Note: the PDK is modified. The flow below ran on ASAP7 with modified .lib files, in which the cells' delays, pin capacitances and power were randomly rescaled. The results are therefore not those of the original ASAP7. The other PDK files (.lef, .gds, wire RC) are unchanged.

`config.mk`:
```
export PLATFORM = asap7
export DESIGN_NAME = fe_fb
export DESIGN_NICKNAME = d
export VERILOG_FILES = /design/src/rtl/fe_fb.sv
export SDC_FILE = /design/constraint.sdc
export NUM_CORES = 1
export LEC_CHECK = 0
export CAP_MARGIN = 20
export CELL_PAD_IN_SITES_DETAIL_PLACEMENT = 0
export CELL_PAD_IN_SITES_GLOBAL_PLACEMENT = 1
export CORE_MARGIN = 2.5
export CORE_UTILIZATION = 53
export CORNER = TC
export DETAILED_ROUTE_END_ITERATION = 8
export DONT_BUFFER_PORTS = 1
export PLACE_DENSITY = 0.95
export SKIP_LAST_GASP = 1
export SLEW_MARGIN = 5
export SYNTH_ARGS = -nofsm -noshare
export SYNTH_HDL_FRONTEND = slang
export SYNTH_HIERARCHICAL = 1
export SYNTH_MINIMUM_KEEP_SIZE = 0
export SYNTH_SLANG_ARGS = --single-unit
export TC_NLDM_LIB_FILES = /design/modified/asap7sc7p5t_AO_RVT_TT_nldm_211120.lib /design/modified/asap7sc7p5t_INVBUF_RVT_TT_nldm_220122.lib /design/modified/asap7sc7p5t_OA_RVT_TT_nldm_211120.lib /design/modified/asap7sc7p5t_SIMPLE_RVT_TT_nldm_211120.lib /design/modified/asap7sc7p5t_SEQ_RVT_TT_nldm_220123.lib
```
`constraint.sdc`:
```
# times in ps, capacitances in fF
create_clock -name clk -period 428 [get_ports clk]
set_clock_uncertainty 10 [all_clocks]
set_input_delay 0 -clock clk [delete_from_list [all_inputs] [get_ports clk]]
set_output_delay 0 -clock clk [all_outputs]
set_load 1 [all_outputs]
```
`src/rtl/fe_fb.sv`:
```
// Fetch fill buffer: one-line instruction buffer in front of memory.
// Serves hits in one cycle and refills the line on a miss, one request at a time.
module fe_fb #(
  parameter int LINE_BYTES = 16,
  parameter int PADDR_W    = 32,
  parameter int ID_W       = 4
) (
  input  logic                    clk,
  input  logic                    reset,
  input  logic                    fe_fb_req_nnn_valid,
  input  logic [ID_W-1:0]         fe_fb_req_nnn_id,
  input  logic [PADDR_W-1:0]      fe_fb_req_nnn_addr,
  output logic                    fb_fe_rsp_nnn_valid,
  output logic [ID_W-1:0]         fb_fe_rsp_nnn_id,
  output logic [PADDR_W-1:0]      fb_fe_rsp_nnn_pc,
  output logic [31:0]             fb_fe_rsp_nnn_instr,
  input  logic                    br_mispred_ex0_valid,
  input  logic                    nuke_rb1_valid,
  output logic                    fb_mem_req_valid,
  output logic [PADDR_W-1:0]      fb_mem_req_addr,
  input  logic                    mem_fb_req_ready,
  input  logic                    mem_fb_rsp_valid,
  input  logic [8*LINE_BYTES-1:0] mem_fb_rsp_data
);

  localparam int OFF_W  = $clog2(LINE_BYTES);
  localparam int WORD_W = OFF_W - 2;
  localparam int TAG_W  = PADDR_W - OFF_W;

  typedef enum logic [1:0] {FB_IDLE, FB_MEM_REQ, FB_MEM_WAIT, FB_FILL_RSP} fb_state_e;

  fb_state_e              state_q;
  logic                   line_valid_q;
  logic [TAG_W-1:0]       tag_q;
  logic [8*LINE_BYTES-1:0] data_q;
  logic                   drop_q;
  logic [PADDR_W-1:0]     req_addr_q;
  logic [ID_W-1:0]        req_id_q;
  logic                   rsp_valid_q;
  logic [ID_W-1:0]        rsp_id_q;
  logic [PADDR_W-1:0]     rsp_pc_q;
  logic [31:0]            rsp_instr_q;
  logic                   mem_req_valid_q;
  logic [PADDR_W-1:0]     mem_req_addr_q;

  logic                   flush;
  logic                   req_take;
  logic                   req_hit;
  logic [31:0]            hit_instr;
  logic [31:0]            fill_instr;

  function automatic logic [31:0] word_sel(input logic [8*LINE_BYTES-1:0] line,
                                           input logic [WORD_W-1:0] idx);
    word_sel = line[32*idx +: 32];
  endfunction

  always_comb begin
    flush      = br_mispred_ex0_valid | nuke_rb1_valid;
    req_take   = fe_fb_req_nnn_valid & ~flush & (state_q == FB_IDLE);
    req_hit    = line_valid_q & (tag_q == fe_fb_req_nnn_addr[PADDR_W-1:OFF_W]);
    hit_instr  = word_sel(data_q, fe_fb_req_nnn_addr[OFF_W-1:2]);
    fill_instr = word_sel(mem_fb_rsp_data, req_addr_q[OFF_W-1:2]);
  end

  // Response registers default to zero each cycle so idle fields read '0.
  always_ff @(posedge clk) begin
    if (reset) begin
      state_q         <= FB_IDLE;
      line_valid_q    <= 1'b0;
      drop_q          <= 1'b0;
      req_addr_q      <= '0;
      req_id_q        <= '0;
      rsp_valid_q     <= 1'b0;
      rsp_id_q        <= '0;
      rsp_pc_q        <= '0;
      rsp_instr_q     <= 32'h0;
      mem_req_valid_q <= 1'b0;
      mem_req_addr_q  <= '0;
    end else begin
      rsp_valid_q <= 1'b0;
      rsp_id_q    <= '0;
      rsp_pc_q    <= '0;
      rsp_instr_q <= 32'h0;
      case (state_q)
        FB_IDLE: begin
          drop_q <= 1'b0;
          if (req_take && req_hit) begin
            rsp_valid_q <= 1'b1;
            rsp_id_q    <= fe_fb_req_nnn_id;
            rsp_pc_q    <= fe_fb_req_nnn_addr;
            rsp_instr_q <= hit_instr;
          end else if (req_take) begin
            req_addr_q      <= fe_fb_req_nnn_addr;
            req_id_q        <= fe_fb_req_nnn_id;
            mem_req_valid_q <= 1'b1;
            mem_req_addr_q  <= {fe_fb_req_nnn_addr[PADDR_W-1:OFF_W], {OFF_W{1'b0}}};
            state_q         <= FB_MEM_REQ;
          end
        end
        FB_MEM_REQ: begin
          if (flush) drop_q <= 1'b1;
          if (mem_fb_req_ready) begin
            mem_req_valid_q <= 1'b0;
            state_q         <= FB_MEM_WAIT;
          end
        end
        FB_MEM_WAIT: begin
          if (flush) drop_q <= 1'b1;
          // A flushed fill still lands in the line; only the response is suppressed.
          if (mem_fb_rsp_valid) begin
            data_q       <= mem_fb_rsp_data;
            tag_q        <= req_addr_q[PADDR_W-1:OFF_W];
            line_valid_q <= 1'b1;
            state_q      <= FB_FILL_RSP;
            if (!(drop_q || flush)) begin
              rsp_valid_q <= 1'b1;
              rsp_id_q    <= req_id_q;
              rsp_pc_q    <= req_addr_q;
              rsp_instr_q <= fill_instr;
            end
          end
        end
        FB_FILL_RSP: begin
          drop_q  <= 1'b0;
          state_q <= FB_IDLE;
        end
        default: state_q <= FB_IDLE;
      endcase
    end
  end

  assign fb_fe_rsp_nnn_valid = rsp_valid_q;
  assign fb_fe_rsp_nnn_id    = rsp_id_q;
  assign fb_fe_rsp_nnn_pc    = rsp_pc_q;
  assign fb_fe_rsp_nnn_instr = rsp_instr_q;
  assign fb_mem_req_valid    = mem_req_valid_q;
  assign fb_mem_req_addr     = mem_req_addr_q;

  fe_fb_chk u_chk (
    .clk_i       (clk),
    .reset_i     (reset),
    .in_idle_i   (state_q == FB_IDLE),
    .in_wait_i   (state_q == FB_MEM_WAIT),
    .req_valid_i (fe_fb_req_nnn_valid),
    .rsp_valid_i (mem_fb_rsp_valid)
  );

endmodule

// Protocol checker: flags inputs the fill buffer is allowed to ignore.
module fe_fb_chk (
  input logic clk_i,
  input logic reset_i,
  input logic in_idle_i,
  input logic in_wait_i,
  input logic req_valid_i,
  input logic rsp_valid_i
);

  always @(posedge clk_i) begin
    if (!reset_i) begin
      assert (!(req_valid_i && !in_idle_i))
        else $warning("fe_fb: fetch request ignored while a fill is outstanding");
      assert (!(rsp_valid_i && !in_wait_i))
        else $warning("fe_fb: memory response ignored outside FB_MEM_WAIT");
    end
  end

endmodule

```
`asap7_excerpts/config.mk`:
```
# From asap7/config.mk (excerpt)
# A value set with ?= is a default, which the design's own settings replace.
export DONT_USE_CELLS          = *x1p*_ASAP7* *xp*_ASAP7*
export DONT_USE_CELLS          += SDF* ICG*
export IO_PLACER_H             ?= M4
export IO_PLACER_V             ?= M5
export MIN_ROUTING_LAYER       ?= M2
export MIN_CLK_ROUTING_LAYER   ?= M4
export MAX_ROUTING_LAYER       ?= M7
```
`asap7_excerpts/tech.lef`:
```
# From asap7/lef/asap7_tech_1x_201209.lef (excerpt)
LAYER M1
  TYPE ROUTING ;
  DIRECTION VERTICAL ;
  PITCH 0.036 ;
  WIDTH 0.018 ;
END M1
LAYER M2
  TYPE ROUTING ;
  DIRECTION HORIZONTAL ;
  WIDTH 0.018 ;
  PITCH 0.045 0.036 ;
END M2
LAYER M3
  TYPE ROUTING ;
  DIRECTION VERTICAL ;
  PITCH 0.036 ;
  WIDTH 0.018 ;
END M3
LAYER M4
  TYPE ROUTING ;
  DIRECTION HORIZONTAL ;
  PITCH 0.048 ;
  WIDTH 0.024 ;
END M4
LAYER M5
  TYPE ROUTING ;
  DIRECTION VERTICAL ;
  PITCH 0.048 ;
  WIDTH 0.024 ;
END M5
LAYER M6
  TYPE ROUTING ;
  DIRECTION HORIZONTAL ;
  PITCH 0.064 ;
  WIDTH 0.032 ;
END M6
LAYER M7
  TYPE ROUTING ;
  DIRECTION VERTICAL ;
  PITCH 0.064 ;
  WIDTH 0.032 ;
  TYPE ROUTING ;
  DIRECTION VERTICAL ;
END M7
# From asap7/lef/asap7sc7p5t_28_R_1x_220121a.lef (excerpt)
SITE asap7sc7p5t
  CLASS CORE ;
  SIZE 0.054 BY 0.270 ;
END asap7sc7p5t
```
`asap7_excerpts/setRC.tcl`:
```
# From asap7/setRC.tcl (excerpt)
# kohm/um and fF/um, for estimates until the routed wires are extracted.
set_layer_rc -layer M2 -resistance 4.62311E-02 -capacitance 1.84542E-01
set_layer_rc -layer M3 -resistance 3.63251E-02 -capacitance 1.53955E-01
set_layer_rc -layer M4 -resistance 2.03083E-02 -capacitance 1.89434E-01
set_layer_rc -layer M5 -resistance 1.93005E-02 -capacitance 1.71593E-01
set_layer_rc -layer M6 -resistance 1.18619E-02 -capacitance 1.76146E-01
set_layer_rc -layer M7 -resistance 1.25311E-02 -capacitance 1.47030E-01
set_wire_rc -signal -resistance 3.23151E-02 -capacitance 1.73323E-01
set_wire_rc -clock -resistance 5.13971E-02 -capacitance 1.44549E-01
```
`asap7_excerpts/modified/cells.lib`:
```
/* modified .lib: these are not the original PDK's values */
/* Excerpt of the modified library that the flow read. Cells: for some kinds of gate, the type with
   the most total area after synthesis (run 1). Some cells of the worst setup path after synthesis
   (run 1) are included. Some of that path's arcs have their delay table, with only the index points
   near the path's slews and loads. Where several tables fit an arc's edges, the slowest sets its
   delay; tables that set no delay on this path are left out. The other tables are samples, cut to
   their first index points. Units and nominal conditions, the same in each file, are given once.
   Everything else is left out. */
/* /design/modified/asap7sc7p5t_AO_RVT_TT_nldm_211120.lib (modified) */
library (asap7sc7p5t_AO_RVT_TT_nldm_211120) {
  delay_model : table_lookup;
  capacitive_load_unit (1,ff);
  leakage_power_unit : "1pW";
  time_unit : "1ps";
  voltage_unit : "1V";
  input_threshold_pct_fall : 50;
  input_threshold_pct_rise : 50;
  nom_voltage : 0.7;
  output_threshold_pct_fall : 50;
  output_threshold_pct_rise : 50;
  slew_lower_threshold_pct_fall : 10;
  slew_lower_threshold_pct_rise : 10;
  slew_upper_threshold_pct_fall : 90;
  slew_upper_threshold_pct_rise : 90;
  lu_table_template (delay_template_7x7_x1) {
    variable_1 : input_net_transition;
    variable_2 : total_output_net_capacitance;
  }
  power_lut_template (power_template_7x7_x1) {
    variable_1 : input_transition_time;
    variable_2 : total_output_net_capacitance;
  }
  cell (AO21x1_ASAP7_75t_R) {
    area : 0.08748;
    leakage_power () {
      value : 59.4532;
    }
    pin (Y) {
      direction : output;
      function : "(A1 * A2) + (B)";
      max_capacitance : 46.08;
      timing () {
        related_pin : "A1";
        timing_sense : positive_unate;
        timing_type : combinational;
        cell_rise (delay_template_7x7_x1) {
          index_1 ("5, 10, 20");
          index_2 ("0.72, 1.44");
          values ( \
            "9.25568, 11.0723", \
            "9.87068, 11.6865", \
            "11.0004, 12.8181" \
          );
        }
      }
      internal_power () {
        related_pin : "B";
        when : "(!A1 * !A2)";
        rise_power (power_template_7x7_x1) {
          index_1 ("5, 10, 20");
          index_2 ("0.72, 1.44, 2.88");
          values ( \
            "0.106126, 0.110382, 0.113867", \
            "0.101758, 0.105774, 0.109387", \
            "0.0974778, 0.100863, 0.105422" \
          );
        }
      }
    }
    pin (A1) {
      direction : input;
      capacitance : 0.589387;
      rise_capacitance : 0.589387;
      fall_capacitance : 0.580328;
    }
    pin (A2) {
      direction : input;
      capacitance : 0.604221;
      rise_capacitance : 0.604221;
      fall_capacitance : 0.603787;
    }
    pin (B) {
      direction : input;
      capacitance : 0.604981;
      rise_capacitance : 0.598381;
      fall_capacitance : 0.604981;
    }
  }
}
/* /design/modified/asap7sc7p5t_INVBUF_RVT_TT_nldm_220122.lib (modified) */
library (asap7sc7p5t_INVBUF_RVT_TT_nldm_211120) {
  lu_table_template (delay_template_7x7_x1) {
    variable_1 : input_net_transition;
    variable_2 : total_output_net_capacitance;
  }
  cell (BUFx2_ASAP7_75t_R) {
    area : 0.0729;
    leakage_power () {
      value : 55.9347;
    }
    pin (Y) {
      direction : output;
      function : "A";
      max_capacitance : 92.16;
    }
    pin (A) {
      direction : input;
      capacitance : 0.587707;
      rise_capacitance : 0.587707;
      fall_capacitance : 0.587653;
    }
  }
  cell (BUFx6f_ASAP7_75t_R) {
    area : 0.1458;
    pin (Y) {
      direction : output;
      function : "A";
      max_capacitance : 184.32;
      timing () {
        related_pin : "A";
        timing_sense : positive_unate;
        timing_type : combinational;
        cell_rise (delay_template_7x7_x1) {
          index_1 ("20, 40, 80");
          index_2 ("5.76, 11.52, 23.04");
          values ( \
            "13.9433, 16.6151, 21.6169", \
            "17.1301, 19.8313, 24.8582", \
            "21.4856, 24.2337, 29.2671" \
          );
        }
      }
    }
    pin (A) {
      direction : input;
      capacitance : 1.32316;
      rise_capacitance : 1.32186;
      fall_capacitance : 1.32316;
    }
  }
  cell (INVx1_ASAP7_75t_R) {
    area : 0.04374;
    leakage_power () {
      value : 25.5794;
    }
    pin (Y) {
      direction : output;
      function : "!A";
      max_capacitance : 46.08;
      timing () {
        related_pin : "A";
        timing_sense : negative_unate;
        timing_type : combinational;
        cell_rise (delay_template_7x7_x1) {
          index_1 ("5, 10, 20");
          index_2 ("0.72, 1.44");
          values ( \
            "5.80201, 8.26665", \
            "7.30746, 9.75736", \
            "9.73829, 12.8256" \
          );
        }
      }
    }
    pin (A) {
      direction : input;
      capacitance : 0.923693;
      rise_capacitance : 0.923693;
      fall_capacitance : 0.923274;
    }
  }
}
/* /design/modified/asap7sc7p5t_OA_RVT_TT_nldm_211120.lib (modified) */
library (asap7sc7p5t_OA_RVT_TT_nldm_211120) {
  lu_table_template (delay_template_7x7_x1) {
    variable_1 : input_net_transition;
    variable_2 : total_output_net_capacitance;
  }
  power_lut_template (power_template_7x7_x1) {
    variable_1 : input_transition_time;
    variable_2 : total_output_net_capacitance;
  }
  cell (OA211x2_ASAP7_75t_R) {
    area : 0.11664;
    leakage_power () {
      value : 109.328;
    }
    pin (Y) {
      direction : output;
      function : "(A1 * B * C) + (A2 * B * C)";
      max_capacitance : 92.16;
      timing () {
        related_pin : "A2";
        timing_sense : positive_unate;
        timing_type : combinational;
        cell_rise (delay_template_7x7_x1) {
          index_1 ("5, 10, 20, 40");
          index_2 ("1.44, 2.88, 5.76");
          values ( \
            "20.7524, 24.0965, 29.6894", \
            "21.8243, 25.1759, 30.7628", \
            "24.2924, 27.6692, 33.2501", \
            "28.8426, 32.1742, 37.7691" \
          );
        }
      }
      internal_power () {
        related_pin : "C";
        when : "(!A1 * A2 * B)";
        rise_power (power_template_7x7_x1) {
          index_1 ("5, 10");
          index_2 ("1.44, 2.88");
          values ( \
            "0.14961, 0.154524", \
            "0.148043, 0.153068" \
          );
        }
      }
    }
    pin (A1) {
      direction : input;
      capacitance : 0.707733;
      rise_capacitance : 0.700528;
      fall_capacitance : 0.707733;
    }
    pin (A2) {
      direction : input;
      capacitance : 0.749517;
      rise_capacitance : 0.749144;
      fall_capacitance : 0.749517;
    }
    pin (B) {
      direction : input;
      capacitance : 0.571027;
      rise_capacitance : 0.571027;
      fall_capacitance : 0.561946;
    }
    pin (C) {
      direction : input;
      capacitance : 0.586458;
      rise_capacitance : 0.586458;
      fall_capacitance : 0.573991;
    }
  }
}
/* /design/modified/asap7sc7p5t_SIMPLE_RVT_TT_nldm_211120.lib (modified) */
library (asap7sc7p5t_SIMPLE_RVT_TT_nldm_211120) {
  lu_table_template (delay_template_7x7_x1) {
    variable_1 : input_net_transition;
    variable_2 : total_output_net_capacitance;
  }
  cell (AND2x2_ASAP7_75t_R) {
    area : 0.08748;
    leakage_power () {
      value : 103.352;
    }
    pin (Y) {
      direction : output;
      function : "(A * B)";
      max_capacitance : 92.16;
      timing () {
        related_pin : "A";
        timing_sense : positive_unate;
        timing_type : combinational;
        cell_rise (delay_template_7x7_x1) {
          index_1 ("5, 10, 20");
          index_2 ("1.44, 2.88");
          values ( \
            "13.1465, 15.5707", \
            "13.9659, 16.3828", \
            "15.5278, 17.9405" \
          );
        }
      }
    }
    pin (A) {
      direction : input;
      capacitance : 0.589658;
      rise_capacitance : 0.589658;
      fall_capacitance : 0.573526;
    }
    pin (B) {
      direction : input;
      capacitance : 0.642113;
      rise_capacitance : 0.64175;
      fall_capacitance : 0.642113;
    }
  }
  cell (NAND2x1_ASAP7_75t_R) {
    area : 0.08748;
    leakage_power () {
      value : 64.7772;
    }
    pin (Y) {
      direction : output;
      function : "(!A) + (!B)";
      max_capacitance : 46.08;
    }
    pin (A) {
      direction : input;
      capacitance : 1.36645;
      rise_capacitance : 1.36645;
      fall_capacitance : 1.31648;
    }
    pin (B) {
      direction : input;
      capacitance : 1.36666;
      rise_capacitance : 1.3646;
      fall_capacitance : 1.36666;
    }
  }
  cell (NAND2x2_ASAP7_75t_R) {
    area : 0.1458;
    pin (Y) {
      direction : output;
      function : "(!A) + (!B)";
      max_capacitance : 92.16;
      timing () {
        related_pin : "B";
        timing_sense : negative_unate;
        timing_type : combinational;
        cell_rise (delay_template_7x7_x1) {
          index_1 ("5, 10");
          index_2 ("2.88, 5.76, 11.52");
          values ( \
            "8.14625, 12.307, 20.3987", \
            "9.34199, 13.4557, 21.5737" \
          );
        }
      }
    }
    pin (A) {
      direction : input;
      capacitance : 2.65243;
      rise_capacitance : 2.65243;
      fall_capacitance : 2.54961;
    }
    pin (B) {
      direction : input;
      capacitance : 2.81454;
      rise_capacitance : 2.81263;
      fall_capacitance : 2.81454;
    }
  }
  cell (NOR2x1_ASAP7_75t_R) {
    area : 0.08748;
    leakage_power () {
      value : 33.6457;
    }
    pin (Y) {
      direction : output;
      function : "(!A * !B)";
      max_capacitance : 46.08;
      timing () {
        related_pin : "A";
        timing_sense : negative_unate;
        timing_type : combinational;
        cell_rise (delay_template_7x7_x1) {
          index_1 ("5, 10, 20");
          index_2 ("0.72, 1.44, 2.88");
          values ( \
            "7.50189, 9.76969, 14.2373", \
            "8.71725, 11.003, 15.4938", \
            "10.6469, 13.1903, 17.7052" \
          );
        }
      }
    }
    pin (A) {
      direction : input;
      capacitance : 1.07146;
      rise_capacitance : 1.03121;
      fall_capacitance : 1.07146;
    }
    pin (B) {
      direction : input;
      capacitance : 1.08838;
      rise_capacitance : 1.08838;
      fall_capacitance : 1.08574;
    }
  }
  cell (OR2x2_ASAP7_75t_R) {
    area : 0.08748;
    leakage_power () {
      value : 67.5837;
    }
    pin (Y) {
      direction : output;
      function : "(A) + (B)";
      max_capacitance : 92.16;
    }
    pin (A) {
      direction : input;
      capacitance : 0.552322;
      rise_capacitance : 0.540049;
      fall_capacitance : 0.552322;
    }
    pin (B) {
      direction : input;
      capacitance : 0.567633;
      rise_capacitance : 0.567633;
      fall_capacitance : 0.566319;
    }
  }
  cell (OR5x1_ASAP7_75t_R) {
    area : 0.11664;
    pin (Y) {
      direction : output;
      function : "(A) + (B) + (C) + (D) + (E)";
      max_capacitance : 46.08;
      timing () {
        related_pin : "B";
        timing_sense : positive_unate;
        timing_type : combinational;
        cell_fall (delay_template_7x7_x1) {
          index_1 ("5, 10, 20");
          index_2 ("0.72, 1.44");
          values ( \
            "25.7864, 28.6767", \
            "26.461, 29.3685", \
            "27.8191, 30.7296" \
          );
        }
      }
    }
    pin (A) {
      direction : input;
      capacitance : 0.56316;
      rise_capacitance : 0.56316;
      fall_capacitance : 0.561674;
    }
    pin (B) {
      direction : input;
      capacitance : 0.511937;
      rise_capacitance : 0.49939;
      fall_capacitance : 0.511937;
    }
    pin (C) {
      direction : input;
      capacitance : 0.510127;
      rise_capacitance : 0.49722;
      fall_capacitance : 0.510127;
    }
    pin (D) {
      direction : input;
      capacitance : 0.510813;
      rise_capacitance : 0.498175;
      fall_capacitance : 0.510813;
    }
    pin (E) {
      direction : input;
      capacitance : 0.551479;
      rise_capacitance : 0.537925;
      fall_capacitance : 0.551479;
    }
  }
  cell (TIELOx1_ASAP7_75t_R) {
    area : 0.04374;
    leakage_power () {
      value : 0.629124;
    }
    pin (L) {
      direction : output;
      function : "0";
    }
  }
  cell (XNOR2x2_ASAP7_75t_R) {
    area : 0.16038;
    leakage_power () {
      value : 151.384;
    }
    pin (Y) {
      direction : output;
      function : "(A * B) + (!A * !B)";
      max_capacitance : 92.16;
      timing () {
        related_pin : "B";
        timing_sense : negative_unate;
        timing_type : combinational;
        when : "!A";
        cell_fall (delay_template_7x7_x1) {
          index_1 ("20, 40");
          index_2 ("1.44, 2.88");
          values ( \
            "23.3253, 25.5486", \
            "25.7187, 27.9391" \
          );
        }
      }
    }
    pin (A) {
      direction : input;
      capacitance : 1.245;
      rise_capacitance : 1.23954;
      fall_capacitance : 1.245;
    }
    pin (B) {
      direction : input;
      capacitance : 1.20365;
      rise_capacitance : 1.20365;
      fall_capacitance : 1.06979;
    }
  }
}
/* /design/modified/asap7sc7p5t_SEQ_RVT_TT_nldm_220123.lib (modified) */
library (asap7sc7p5t_SEQ_RVT_TT_nldm_220123) {
  lu_table_template (delay_template_7x7) {
    variable_1 : input_net_transition;
    variable_2 : total_output_net_capacitance;
  }
  power_lut_template (passive_power_template_7x1) {
    variable_1 : input_transition_time;
  }
  cell (DFFHQNx1_ASAP7_75t_R) {
    area : 0.2916;
    leakage_power () {
      value : 87.3001;
    }
    pin (QN) {
      direction : output;
      function : "IQN";
      max_capacitance : 46.08;
      timing () {
        related_pin : "CLK";
        timing_sense : non_unate;
        timing_type : rising_edge;
        cell_rise (delay_template_7x7) {
          index_1 ("5, 10");
          index_2 ("2.88, 5.76");
          values ( \
            "41.7864, 51.1017", \
            "42.9995, 52.3135" \
          );
        }
      }
    }
    pin (CLK) {
      direction : input;
      capacitance : 0.564936;
      rise_capacitance : 0.564616;
      fall_capacitance : 0.564936;
      internal_power () {
        when : "(!D * !QN)";
        fall_power (passive_power_template_7x1) {
          index_1 ("5, 10, 20");
          values ( \
            "0.694343, 0.69019, 0.683052" \
          );
        }
      }
    }
    pin (D) {
      direction : input;
      capacitance : 0.664998;
      rise_capacitance : 0.664998;
      fall_capacitance : 0.66129;
    }
    ff (IQN,IQNN) {
      clocked_on : "CLK";
      next_state : "!D";
    }
  }
}
```
(results with the modified .lib)
Use of the excerpt's cells after synthesis (run 1)
{"lib_cell": "DFFHQNx1", "n": 266, "total_area_um2": 77.566}
{"lib_cell": "AO21x1", "n": 233, "total_area_um2": 20.383}
{"lib_cell": "OA211x2", "n": 165, "total_area_um2": 19.246}
{"lib_cell": "AND2x2", "n": 170, "total_area_um2": 14.872}
{"lib_cell": "BUFx2", "n": 136, "total_area_um2": 9.914}
{"lib_cell": "INVx1", "n": 202, "total_area_um2": 8.835}
{"lib_cell": "NAND2x1", "n": 98, "total_area_um2": 8.573}
{"lib_cell": "NOR2x1", "n": 72, "total_area_um2": 6.299}
{"lib_cell": "OR2x2", "n": 35, "total_area_um2": 3.062}
{"lib_cell": "XNOR2x2", "n": 10, "total_area_um2": 1.604}
{"lib_cell": "BUFx6f", "n": 7, "total_area_um2": 1.021}
{"lib_cell": "OR5x1", "n": 6, "total_area_um2": 0.700}
{"lib_cell": "NAND2x2", "n": 1, "total_area_um2": 0.146}
{"lib_cell": "TIELOx1", "n": 1, "total_area_um2": 0.044}
{"lib_cell": "types not in the excerpt (18)", "n": 139, "total_area_um2": 16.096}
{"lib_cell": "all cells", "n": 1541, "total_area_um2": 188.359}

Slew, load and delay along the worst setup path after synthesis (run 1)
No wires, ideal clock.
{"block": "synth_path_start", "path_kind": "reg2reg", "launch_clk_at_ps": 0.0}
{"lib_cell": "DFFHQNx1", "arc": "CLK->QN", "edge_in_out": "rise->rise", "input_transition_ps": 0.0, "fanout": 4, "load_cap_fF": 4.63, "cell_delay_ps": 46.2, "out_arrival_ps": 46.2}
{"lib_cell": "XNOR2x2", "arc": "B->Y", "edge_in_out": "rise->fall", "input_transition_ps": 36.0, "fanout": 1, "load_cap_fF": 0.62, "cell_delay_ps": 24.0, "out_arrival_ps": 70.2}
{"lib_cell": "OR4x1", "arc": "D->Y", "edge_in_out": "fall->fall", "input_transition_ps": 5.7, "fanout": 1, "load_cap_fF": 0.62, "cell_delay_ps": 23.2, "out_arrival_ps": 93.4}
{"lib_cell": "OR4x1", "arc": "D->Y", "edge_in_out": "fall->fall", "input_transition_ps": 8.5, "fanout": 2, "load_cap_fF": 1.60, "cell_delay_ps": 27.0, "out_arrival_ps": 120.4}
{"lib_cell": "OR5x1", "arc": "B->Y", "edge_in_out": "fall->fall", "input_transition_ps": 13.0, "fanout": 1, "load_cap_fF": 1.32, "cell_delay_ps": 29.3, "out_arrival_ps": 149.7}
{"lib_cell": "BUFx6f", "arc": "A->Y", "edge_in_out": "fall->fall", "input_transition_ps": 13.3, "fanout": 10, "load_cap_fF": 8.51, "cell_delay_ps": 14.4, "out_arrival_ps": 164.1}
{"lib_cell": "NAND2x2", "arc": "B->Y", "edge_in_out": "fall->rise", "input_transition_ps": 9.1, "fanout": 10, "load_cap_fF": 9.21, "cell_delay_ps": 18.1, "out_arrival_ps": 182.2}
{"lib_cell": "BUFx6f", "arc": "A->Y", "edge_in_out": "rise->rise", "input_transition_ps": 33.1, "fanout": 10, "load_cap_fF": 7.91, "cell_delay_ps": 17.0, "out_arrival_ps": 199.2}
{"lib_cell": "OA211x2", "arc": "A2->Y", "edge_in_out": "rise->rise", "input_transition_ps": 10.4, "fanout": 1, "load_cap_fF": 0.66, "cell_delay_ps": 20.1, "out_arrival_ps": 219.4}
{"block": "synth_path_end", "arrival_ps": 219.4, "t_required_ps": 405.3, "setup_slack_ps": 186.0}

(results with the modified .lib)
==> metrics.csv, run 1 <==
metric;value;unit
status;finished with violations;
violations;hold timing;
numPortBuffers;0;
synthArstFlopShare;0;%
grt_pass1_wl;7530;um
netlist-cell-type-count;32;
syn_to_final_growth;29.1;%
cts_max_path_buffers;3;
place.gp.congestion;0.561;
cts_tree;done;
avgViaCountPerCell;7.35;
grt_setup_unrepaired;no;
peakVddDrop;3.33;mV
fillers;1411;
clk_latency;60;ps
syn_inst;1541;
crit_top_cell;BUFx2;
drc;0;
worst_slew_pin_slew;309;ps
root_buffer;BUFx4;
floorplan.initialDensity;53.8;%
timing.final.crit_period;316;ps
grt_pass1_vias;13570;
setup_tns;0;ps
place_area;184;sq um
required;474;ps
final_layout_size_suffix_gt1_share;56.7;%
p_leak;115;nW
m2Wirelength;1780;um
boundaryPins;273;
critPathMaxStageDelay;79;ps
ys.flop_type;DFFHQNx1;
hold_path.class;input port to flip-flop;
synth_seq_cells;266;
max_cap_violations;0;
first_pass_iters;4;
htreeDepth;2;
hpwl;3260;um
cp_slowest_cell;AND3x1;
relSlewSlack;3.37;%
ant_nets;0;
finalHoldViolations;205;
dieArea;569;sq um
path_clk_slew;10;ps
worstSetupEndpointType;flip-flop;
ys_warn_count;32;
wl;6060;um
grt_max_degree;131;
fin_area;243;sq um
path_class;flip-flop to flip-flop;
worst_setup_path_start_kind;flip-flop;
crit_buf_inv;5;
p_total;2.53;mW
wl_m3;2960;um
antenna_cells;0;
overflow;0;
ys_seq_area_share;41.2;%
die_x;23.9;um
crit_family;simple AND/OR/NAND/NOR gates;
finalSetupViolCount;0;
finalMaxSlewViolations;0;
layout.nets;2340;
vias;17090;
wl_per_cell;2.61;um
fp.dieH;23.9;um
whs;-46.3;ps
syn_area;188;sq um
crit_chain;INVx1 > AND2x2 > AND3x1 > BUFx10 > NOR2x1 > AO21x1 > BUFx2 > BUFx2 > BUFx2;
fmax;3.17;GHz
period_share;73.7;%
crit_arrival;362;ps
drt_iter0_markers;361;
wl_m4;934;um
cts-resized-gates;0;
grt.total_usage;10.4;%
core;350;sq um
cts_buffers;34;
p_per_area;10400;nW/um^2
avgSynthCellArea;0.122;sq um
num_rows;69;
clkSinkCount;266;
path_max_fanout;47;
[stage by stage]
step | utilization, % | setup slack (ps) | cells
4_1_cts | 61.4 | 145 | 1936
5_1_grt | 69.5 | 111 | 2326
2_1_floorplan | - | 186 | 1544
6_report | 69.5 | 112 | 2326
3_3_place_gp | 52.4 | 147 | 1556
3_5_place_dp | 52.4 | 144 | 1556
[flip-flops by register name, indices dropped and copies added, names as in the netlist]
| register | flops |
|---|---|
| req_addr_q | 32 |
| data_q | 128 |
| line_valid_q | 1 |
| req_id_q | 4 |
| tag_q | 28 |
| fb_fe_rsp_nnn_pc | 32 |
| fb_fe_rsp_nnn_valid | 1 |
| fb_mem_req_valid | 1 |
| drop_q | 1 |
| fb_fe_rsp_nnn_instr | 32 |
| fb_fe_rsp_nnn_id | 4 |
| state_q | 2 |
[final timing paths]
path	from	to	slack [ps]	depth (start not counted)
min	mem_fb_rsp_data[117]	data_q[117]	-46	3
max	state_q[1]	data_q[105]	112	9
max reg2reg	state_q[1]	data_q[105]	112	9
min reg2reg	tag_q[3]	tag_q[3]	41	2
[layer usage]
layer  track usage, %  vias up  share of wire [%]
M1                  -     6328                  -
M2               21.3     8853                 29
M3               20.8     1591                 49
M4               4.79      306                 15
M5               3.91        8                6.3
M6                  0        4              0.033
M7                  0        -                  0
[power breakdown]
group / leakage [nW] / internal, mW / switching (mW)
clock: 3.94 / 0.273 / 0.305
combinational: 88.9 / 0.406 / 0.266
sequential: 22.6 / 1.17 / 0.114
[synthesized netlist by cell type (3+ instances only)]
master    count  area share (%)
INVx1       202             4.7
AO32x1       13            0.81
XOR2x2        3            0.26
NAND2x1      98             4.6
OR4x1         7            0.38
BUFx3         5            0.23
AO21x1      233              11
XNOR2x2      10            0.85
AND3x1        3            0.14
NOR2x1       72             3.3
BUFx6f        7            0.54
OR3x1         3            0.14
OAI22x1      27             2.1
OA211x2     165              10
OR2x2        35             1.6
AO22x1        5            0.35
BUFx2       136             5.3
OA21x2       62             3.4
AOI21x1       3            0.19
DFFHQNx1    266              41
AND2x2      170             7.9
OR5x1         6            0.37
[cells by family (layout without fill, tap and decap cells)]
| logic type | count (synthesis) | count (layout) | share of synthesized area [%] |
|---|---|---|---|
| AOI/OAI and AO/OA | 512 | 512 | 28.2 |
| and+or+nand+nor | 399 | 399 | 18.8 |
| buffers and inverters | 350 | 994 | 10.7 |
| DFF | 266 | 266 | 41.2 |
| xor gates and xnor gates | 13 | 13 | 1.11 |
| other | 1 | 4 | 0.0232 |
[timing repair]
| item | 4_1_cts | 5_1_grt |
|---|---|---|
| hold buffers | 325 | 390 |
| setup endpoints to repair | 0 | 0 |
| endpoints found under the hold margin | 258 | 240 |
| setup buffers | 0 | 0 |
[placed cells by master (no fill, tap or decap), types with 4 or more instances in the layout]
cell	count
OAI22x1	27
OR2x2	35
BUFx3	15
DFFHQNx1	266
AO32x1	13
OA211x2	165
INVx1	201
NOR2x1	72
AO21x1	233
AND2x2	170
NAND2x1	98
AO22x1	5
BUFx8	30
BUFx4f	7
BUFx6f	5
OR5x1	6
BUFx4	5
XNOR2x2	10
BUFx2	725
TIELOx1	4
OA21x2	62
OR4x1	7
[area by class of cell]
cell class	instances	area [sq um]	area share (%)
clock buffers	52	7.30	3.00
clock inverters	3	0.190	0.0779
inverters	202	8.85	3.64
multi-input cells	924	90.5	37.2
flip-flops and latches	266	77.6	31.9
well taps	138	4.02	1.65
tie cells	4	0.175	0.0719
repair buffers	737	54.6	22.4
[tightest hold or removal path, stage by stage]
cell	delay (ps)
BUFx2	10
AO21x1	10
BUFx2	11
(Power assumes the default switching activity.)
==> run 2: changes to the inputs <==
--- a/config.mk
+++ b/config.mk
@@ -9,11 +9,11 @@
 export CELL_PAD_IN_SITES_DETAIL_PLACEMENT = 0
 export CELL_PAD_IN_SITES_GLOBAL_PLACEMENT = 1
 export CORE_MARGIN = 2.5
-export CORE_UTILIZATION = 53
+export CORE_UTILIZATION = 44
 export CORNER = TC
 export DETAILED_ROUTE_END_ITERATION = 8
 export DONT_BUFFER_PORTS = 1
-export PLACE_DENSITY = 0.95
+export PLACE_DENSITY = 0.89
 export SKIP_LAST_GASP = 1
 export SLEW_MARGIN = 5
 export SYNTH_ARGS = -nofsm -noshare
==> constraint.sdc (replaced) <==
# times in ps, capacitances in fF
create_clock -name clk -period 290 [get_ports clk]
set_clock_uncertainty 10 [all_clocks]
set_input_delay 0 -clock clk [delete_from_list [all_inputs] [get_ports clk]]
set_output_delay 0 -clock clk [all_outputs]
set_load 1 [all_outputs]
(results with the modified .lib)
==> metrics.csv, run 2 (synthesis gave the netlist of run 1 again) <==
metric;value;unit;change
status;finished with violations;;
violations;hold timing;;
mostFrequentLayoutCell;BUFx2;;
required;334;ps;-140 ps
finalMaxSlewViolations;0;;unchanged
layout.nets;2366;;+1.1%
finalWorstSetupSlack;19.3;ps;-93.1 ps
syn_to_final_growth;30.8;%;
clkSinkCount;266;;unchanged
crit_arrival;315;ps;-47 ps
m4_usage;4.12;%;-0.68 points
p_sw;1.02;mW;+48%
vias;17004;;-0.50%
wl;5910;um;-2.5%
crit_chain;INVx1 > AND2x2 > AND3x1 > BUFx10 > NOR2x1 > AO21x1 > BUFx2 > BUFx2 > BUFx2;;
cp_slowest_cell;DFFHQNx1;;
cts_max_path_buffers;3;;unchanged
boundaryPins;273;;unchanged
clk_latency;60;ps;about the same
final_cell_mix;BUFx2 (739), DFFHQNx1 (266), AO21x1 (233), INVx1 (201), AND2x2 (170);;
seq_power_share;50.0;%;-0.6 points
crit_top_cell;BUFx2;;
overflow;0;;unchanged
worst_slew_pin_slew;319;ps;+9.30 ps
dieArea;660;sq um;+16%
fillers;1740;;+23%
gr-usage-m3;17.6;%;-3.2 points
antenna_cells;0;;unchanged
fp.dieH;25.7;um;+7.7%
clockPowerShare;23.1;%;+0.2 points
final_layout_size_suffix_gt1_share;57.3;%;+0.62 points
worst_setup_path_start_kind;flip-flop;;
p_leak;117;nW;+1.2%
p_per_area;15300;nW/um^2;+47%
grt_pass1_vias;13552;;-0.13%
whs;-45.6;ps;+0.775 ps
htreeDepth;2;;unchanged
grt.total_usage;8.96;%;-1.5 points
dp_slack;36.1;ps;-108 ps
cts-resized-gates;0;;unchanged
grt_setup_unrepaired;no;;
ant_nets;0;;unchanged
cts_buffers;34;;unchanged
m2_usage;18.5;%;-2.9 points
max_cap_violations;0;;unchanged
fin_area;246;sq um;+1.3%
fmax;3.69;GHz;+17%
hpwl;3370;um;+3.6%
wl_per_cell;2.49;um;-4.3%
cts_tree;done;;
largest_reg_flops;128;;unchanged
path_clk_slew;11;ps;about the same
cts_setup_buffers;0;;unchanged
path_class;flip-flop to flip-flop;;
finalSetupViolCount;0;;unchanged
floorplan.initialDensity;45.1;%;-8.7 points
setup_tns;0;ps;unchanged
period_share;93.4;%;+20 points
place.gp.congestion;0.553;;-1.5%
pwr-share-comb;26.9;%;+0.4 points
drt_iter0_markers;406;;+12%
finalHoldViolations;211;;+2.9%
critPathMaxStageDelay;52;ps;-27 ps
die_x;25.7;um;+7.7%
path_max_fanout;76;;+62%
seq_area;77.6;sq um;unchanged
grt_pass1_wl;7610;um;+1.1%
num_rows;75;;+8.7%
grt_max_degree;131;;unchanged
peakVddDrop;6.27;mV;+89%
worstSetupEndpointType;flip-flop;;
root_buffer;BUFx4;;
top_usage_layer;M2;;
first_pass_iters;4;;unchanged
drc;0;;unchanged
p_int;2.76;mW;+49%
multi_input_area;90.5;sq um;unchanged
avgViaCountPerCell;7.17;;-2.4%
relSlewSlack;0.467;%;-2.9 points
p_sw_share;26.9;%;-0.15 points
hold_path.class;input port to flip-flop;;
place_area;185;sq um;+1.0%
regMostFlops;data_q;;
timing.final.crit_period;271;ps;-44.9 ps
core;418;sq um;+19%
numPortBuffers;0;;unchanged
postLayoutCoreUtil;59.0;%;-10 points
run 2: cell types whose count changed in the layout (fill, tap and decap cells not counted):
| cell | previous run | this run |
|---|---|---|
| BUFx3 | 15 | 24 |
| BUFx6f | 5 | 10 |
| INVx2 | 3 | 7 |
| BUFx2 | 725 | 739 |
run 2: area by class of cell:
| class | instances | share of cell area (%) |
|---|---|---|
| sequential | 266 | 31.5 |
| multi-input combinational | 924 | 36.8 |
| tie | 4 | 0.0710 |
| inverter | 202 | 3.59 |
| timing repair buffer | 763 | 23.1 |
| clock inverter | 7 | 0.172 |
| clock buffer | 54 | 3.02 |
| tap | 150 | 1.78 |
run 2: repair_timing:
item                                    4_1_cts  5_1_grt
endpoints found under the hold margin       266      244
endpoints found under the setup margin        0        0
hold buffers                                331      396
run 2: power groups by stage:
stage	combinational, mW	sequential (mW)	clock [mW]
global placement	0.613	1.91	0
floorplan	0.602	1.90	0
CTS	0.794	1.88	0.870
global route	1.05	1.90	0.911
finish	1.01	1.89	0.871
detailed placement	0.619	1.91	0
run 2: worst paths after layout:
check	start	end	slack (ps)	cells past startpoint
max	state_q[1]	data_q[104]	19	9
min reg2reg	tag_q[3]	tag_q[3]	41	2
max reg2reg	state_q[1]	data_q[104]	19	9
min	mem_fb_rsp_data[99]	data_q[99]	-46	3
run 2: per-layer routing:
metal,part of all wire [%],vias to the layer above,routed length [um]
M6,0.068,0,4
M7,0,-,0
M4,15,325,907
M3,48,1481,2860
M5,5.8,4,344
M1,-,6386,-
M2,30,8808,1790
run 2: through the flow:
stage | total power [mW] | std cells
finish | 3.77 | 2370
global route | 3.86 | 2370
CTS | 3.55 | 1974
detailed placement | 2.53 | 1582
global placement | 2.52 | 1582
floorplan | 2.50 | 1544
run 2: worst max-delay path, delay by kind of cell (launching register included):
kind / cells / cell delay (ps)
buf+inv: 5 / 80
simple gates: 3 / 73
flops: 1 / 52
compound gates: 1 / 14
==> run 3: changes to the inputs <==
--- a/config.mk
+++ b/config.mk
@@ -5,10 +5,10 @@
 export SDC_FILE = /design/constraint.sdc
 export NUM_CORES = 1
 export LEC_CHECK = 0
-export CAP_MARGIN = 20
+export CAP_MARGIN = 0
 export CELL_PAD_IN_SITES_DETAIL_PLACEMENT = 0
 export CELL_PAD_IN_SITES_GLOBAL_PLACEMENT = 1
-export CORE_MARGIN = 2.5
+export CORE_MARGIN = 1
 export CORE_UTILIZATION = 44
 export CORNER = TC
 export DETAILED_ROUTE_END_ITERATION = 8
(results with the modified .lib)
==> metrics.csv, run 3 (synthesis gave the netlist of run 1 again) <==
metric;value;unit;change
r2r_start;tag_q[1];;
overflow;0;;unchanged
rrSetupSlack;13;ps;-7 ps
timing.final.crit_period;277;ps;+6.63 ps
regMostFlops;data_q;;
num_rows;76;;+1.3%
relSlewSlack;54.3;%;+54 points
path_class;flip-flop to flip-flop;;
cts-resized-gates;0;;unchanged
worst_slew_pin_slew;146;ps;-172 ps
drc;0;;unchanged
p_per_area;15200;nW/um^2;-1.0%
place_area;186;sq um;+0.22%
avgViaCountPerCell;7.15;;-0.30%
fin_area;246;sq um;about the same
first_pass_iters;4;;unchanged
required;330;ps;-4 ps
wl_per_cell;2.34;um;-6.2%
final_layout_size_suffix_gt1_share;57.3;%;-0.077 points
mostFrequentLayoutCell;BUFx2;;
worst_setup_path_start_kind;flip-flop;;
hold_path_end;data_q[83];;
worstSetupEndpointType;flip-flop;;
crit_arrival;317;ps;+2 ps
finalSetupViolCount;0;;unchanged
fmax;3.61;GHz;-2.4%
grt_setup_unrepaired;no;;
fp.dieH;22.7;um;-12%
clk_latency;59;ps;about the same
fillers;1761;;+1.2%
whs;-44.8;ps;+0.752 ps
p_total;3.73;mW;-1.0%
final_cell_mix;BUFx2 (740), DFFHQNx1 (266), AO21x1 (233), INVx1 (201), AND2x2 (170);;
hpwl;2980;um;-12%
status;finished with violations;;
ant_nets;0;;unchanged
min_path_cells;3;;unchanged
hold_start;mem_fb_rsp_data[83];;
wl;5540;um;-6.3%
reg2reg_depth;8;;-1
place.gp.congestion;0.570;;+3.0%
grt_pass1_vias;13668;;+0.86%
grt_pass1_wl;7170;um;-5.8%
clkSinkCount;266;;unchanged
dp_slack;29.5;ps;-6.58 ps
numPortBuffers;0;;unchanged
dieArea;515;sq um;-22%
largest_reg_flops;128;;unchanged
setup_tns;0;ps;unchanged
root_buffer;BUFx4;;
timing.rr.end;req_addr_q[1];;
period_share;95.6;%;+2.3 points
boundaryPins;273;;unchanged
finalMaxSlewViolations;0;;unchanged
violations;hold timing;;
cts_buffers;34;;unchanged
antenna_cells;0;;unchanged
floorplan.initialDensity;44.5;%;-0.59 points
drt_iter0_markers;401;;-1.2%
layout.nets;2370;;+0.17%
peakVddDrop;5.47;mV;-13%
cts_tree;done;;
path_clk_slew;10;ps;about the same
p_leak;117;nW;about the same
die_x;22.7;um;-12%
core;423;sq um;+1.3%
vias;16938;;-0.39%
finalHoldViolations;208;;-1.4%
cts_setup_buffers;0;;unchanged
htreeDepth;2;;unchanged
cts_max_path_buffers;3;;unchanged
finalWorstSetupSlack;12.6;ps;-6.63 ps
grt.total_usage;10.9;%;+2.0 points
hold_path.class;input port to flip-flop;;
syn_to_final_growth;30.8;%;about the same
max_cap_violations;0;;unchanged
grt_max_degree;131;;unchanged
path_max_fanout;15;;-80%
[run 3: repair_timing]
item	in CTS	in global routing
hold buffers	329	398
setup endpoints to repair	0	0
endpoints found under the hold margin	264	242
[run 3: layout make-up]
cell class	instances	area, sq um	area share [%]
multi-input combinational	924	90.5	36.8
timing repair buffer	767	57.3	23.3
clock inverter	1	0.0583	0.0237
tie	4	0.175	0.0710
tap	152	4.43	1.80
sequential	266	77.6	31.5
clock buffer	52	7.38	3.00
inverter	202	8.85	3.59
[run 3: stage by stage]
step	util [%]	cells	hold WS (ps)
2_1_floorplan	-	1544	-14.5
3_3_place_gp	43.9	1588	-13.5
3_5_place_dp	43.9	1588	-13.2
4_1_cts	51.3	1970	-60.8
5_1_grt	58.2	2368	-49.6
6_report	58.2	2368	-44.8
[run 3: layer usage]
metal  global-route usage, %  wire, um  vias to the layer above
M2                      23.5      1740                     8757
M7                         0         0                        -
M5                      3.50       277                        0
M4                      4.48       839                      280
M6                         0         0                        0
M3                      22.1      2680                     1515
M1                         -         -                     6386
[run 3: worst max path at each step]
stage | start | to | slack (ps) | cells after the start
after CTS | tag_q[1] | req_addr_q[1] | 21 | 8
after global placement | tag_q[1] | req_addr_q[0] | 33 | 7
after detailed placement | tag_q[1] | req_id_q[2] | 29 | 7
final | tag_q[1] | req_addr_q[1] | 13 | 8
after global routing | tag_q[1] | req_addr_q[1] | 12 | 8
after floorplan | tag_q[1] | req_addr_q[22] | 48 | 8
[run 3: where the power goes]
group | leakage (nW) | internal (mW) | switching [mW]
clock | 3.95 | 0.408 | 0.438
sequential | 22.6 | 1.72 | 0.167
combinational | 90.4 | 0.608 | 0.390
[run 3: critical path, cell delays in order, from the launching register on]
cell and delay (ps):
DFFHQNx1 51, XNOR2x2 25, OR4x1 24, OR4x1 28
OR5x1 36, NAND2x2 27, BUFx6f 22, OA211x2 22
BUFx2 11
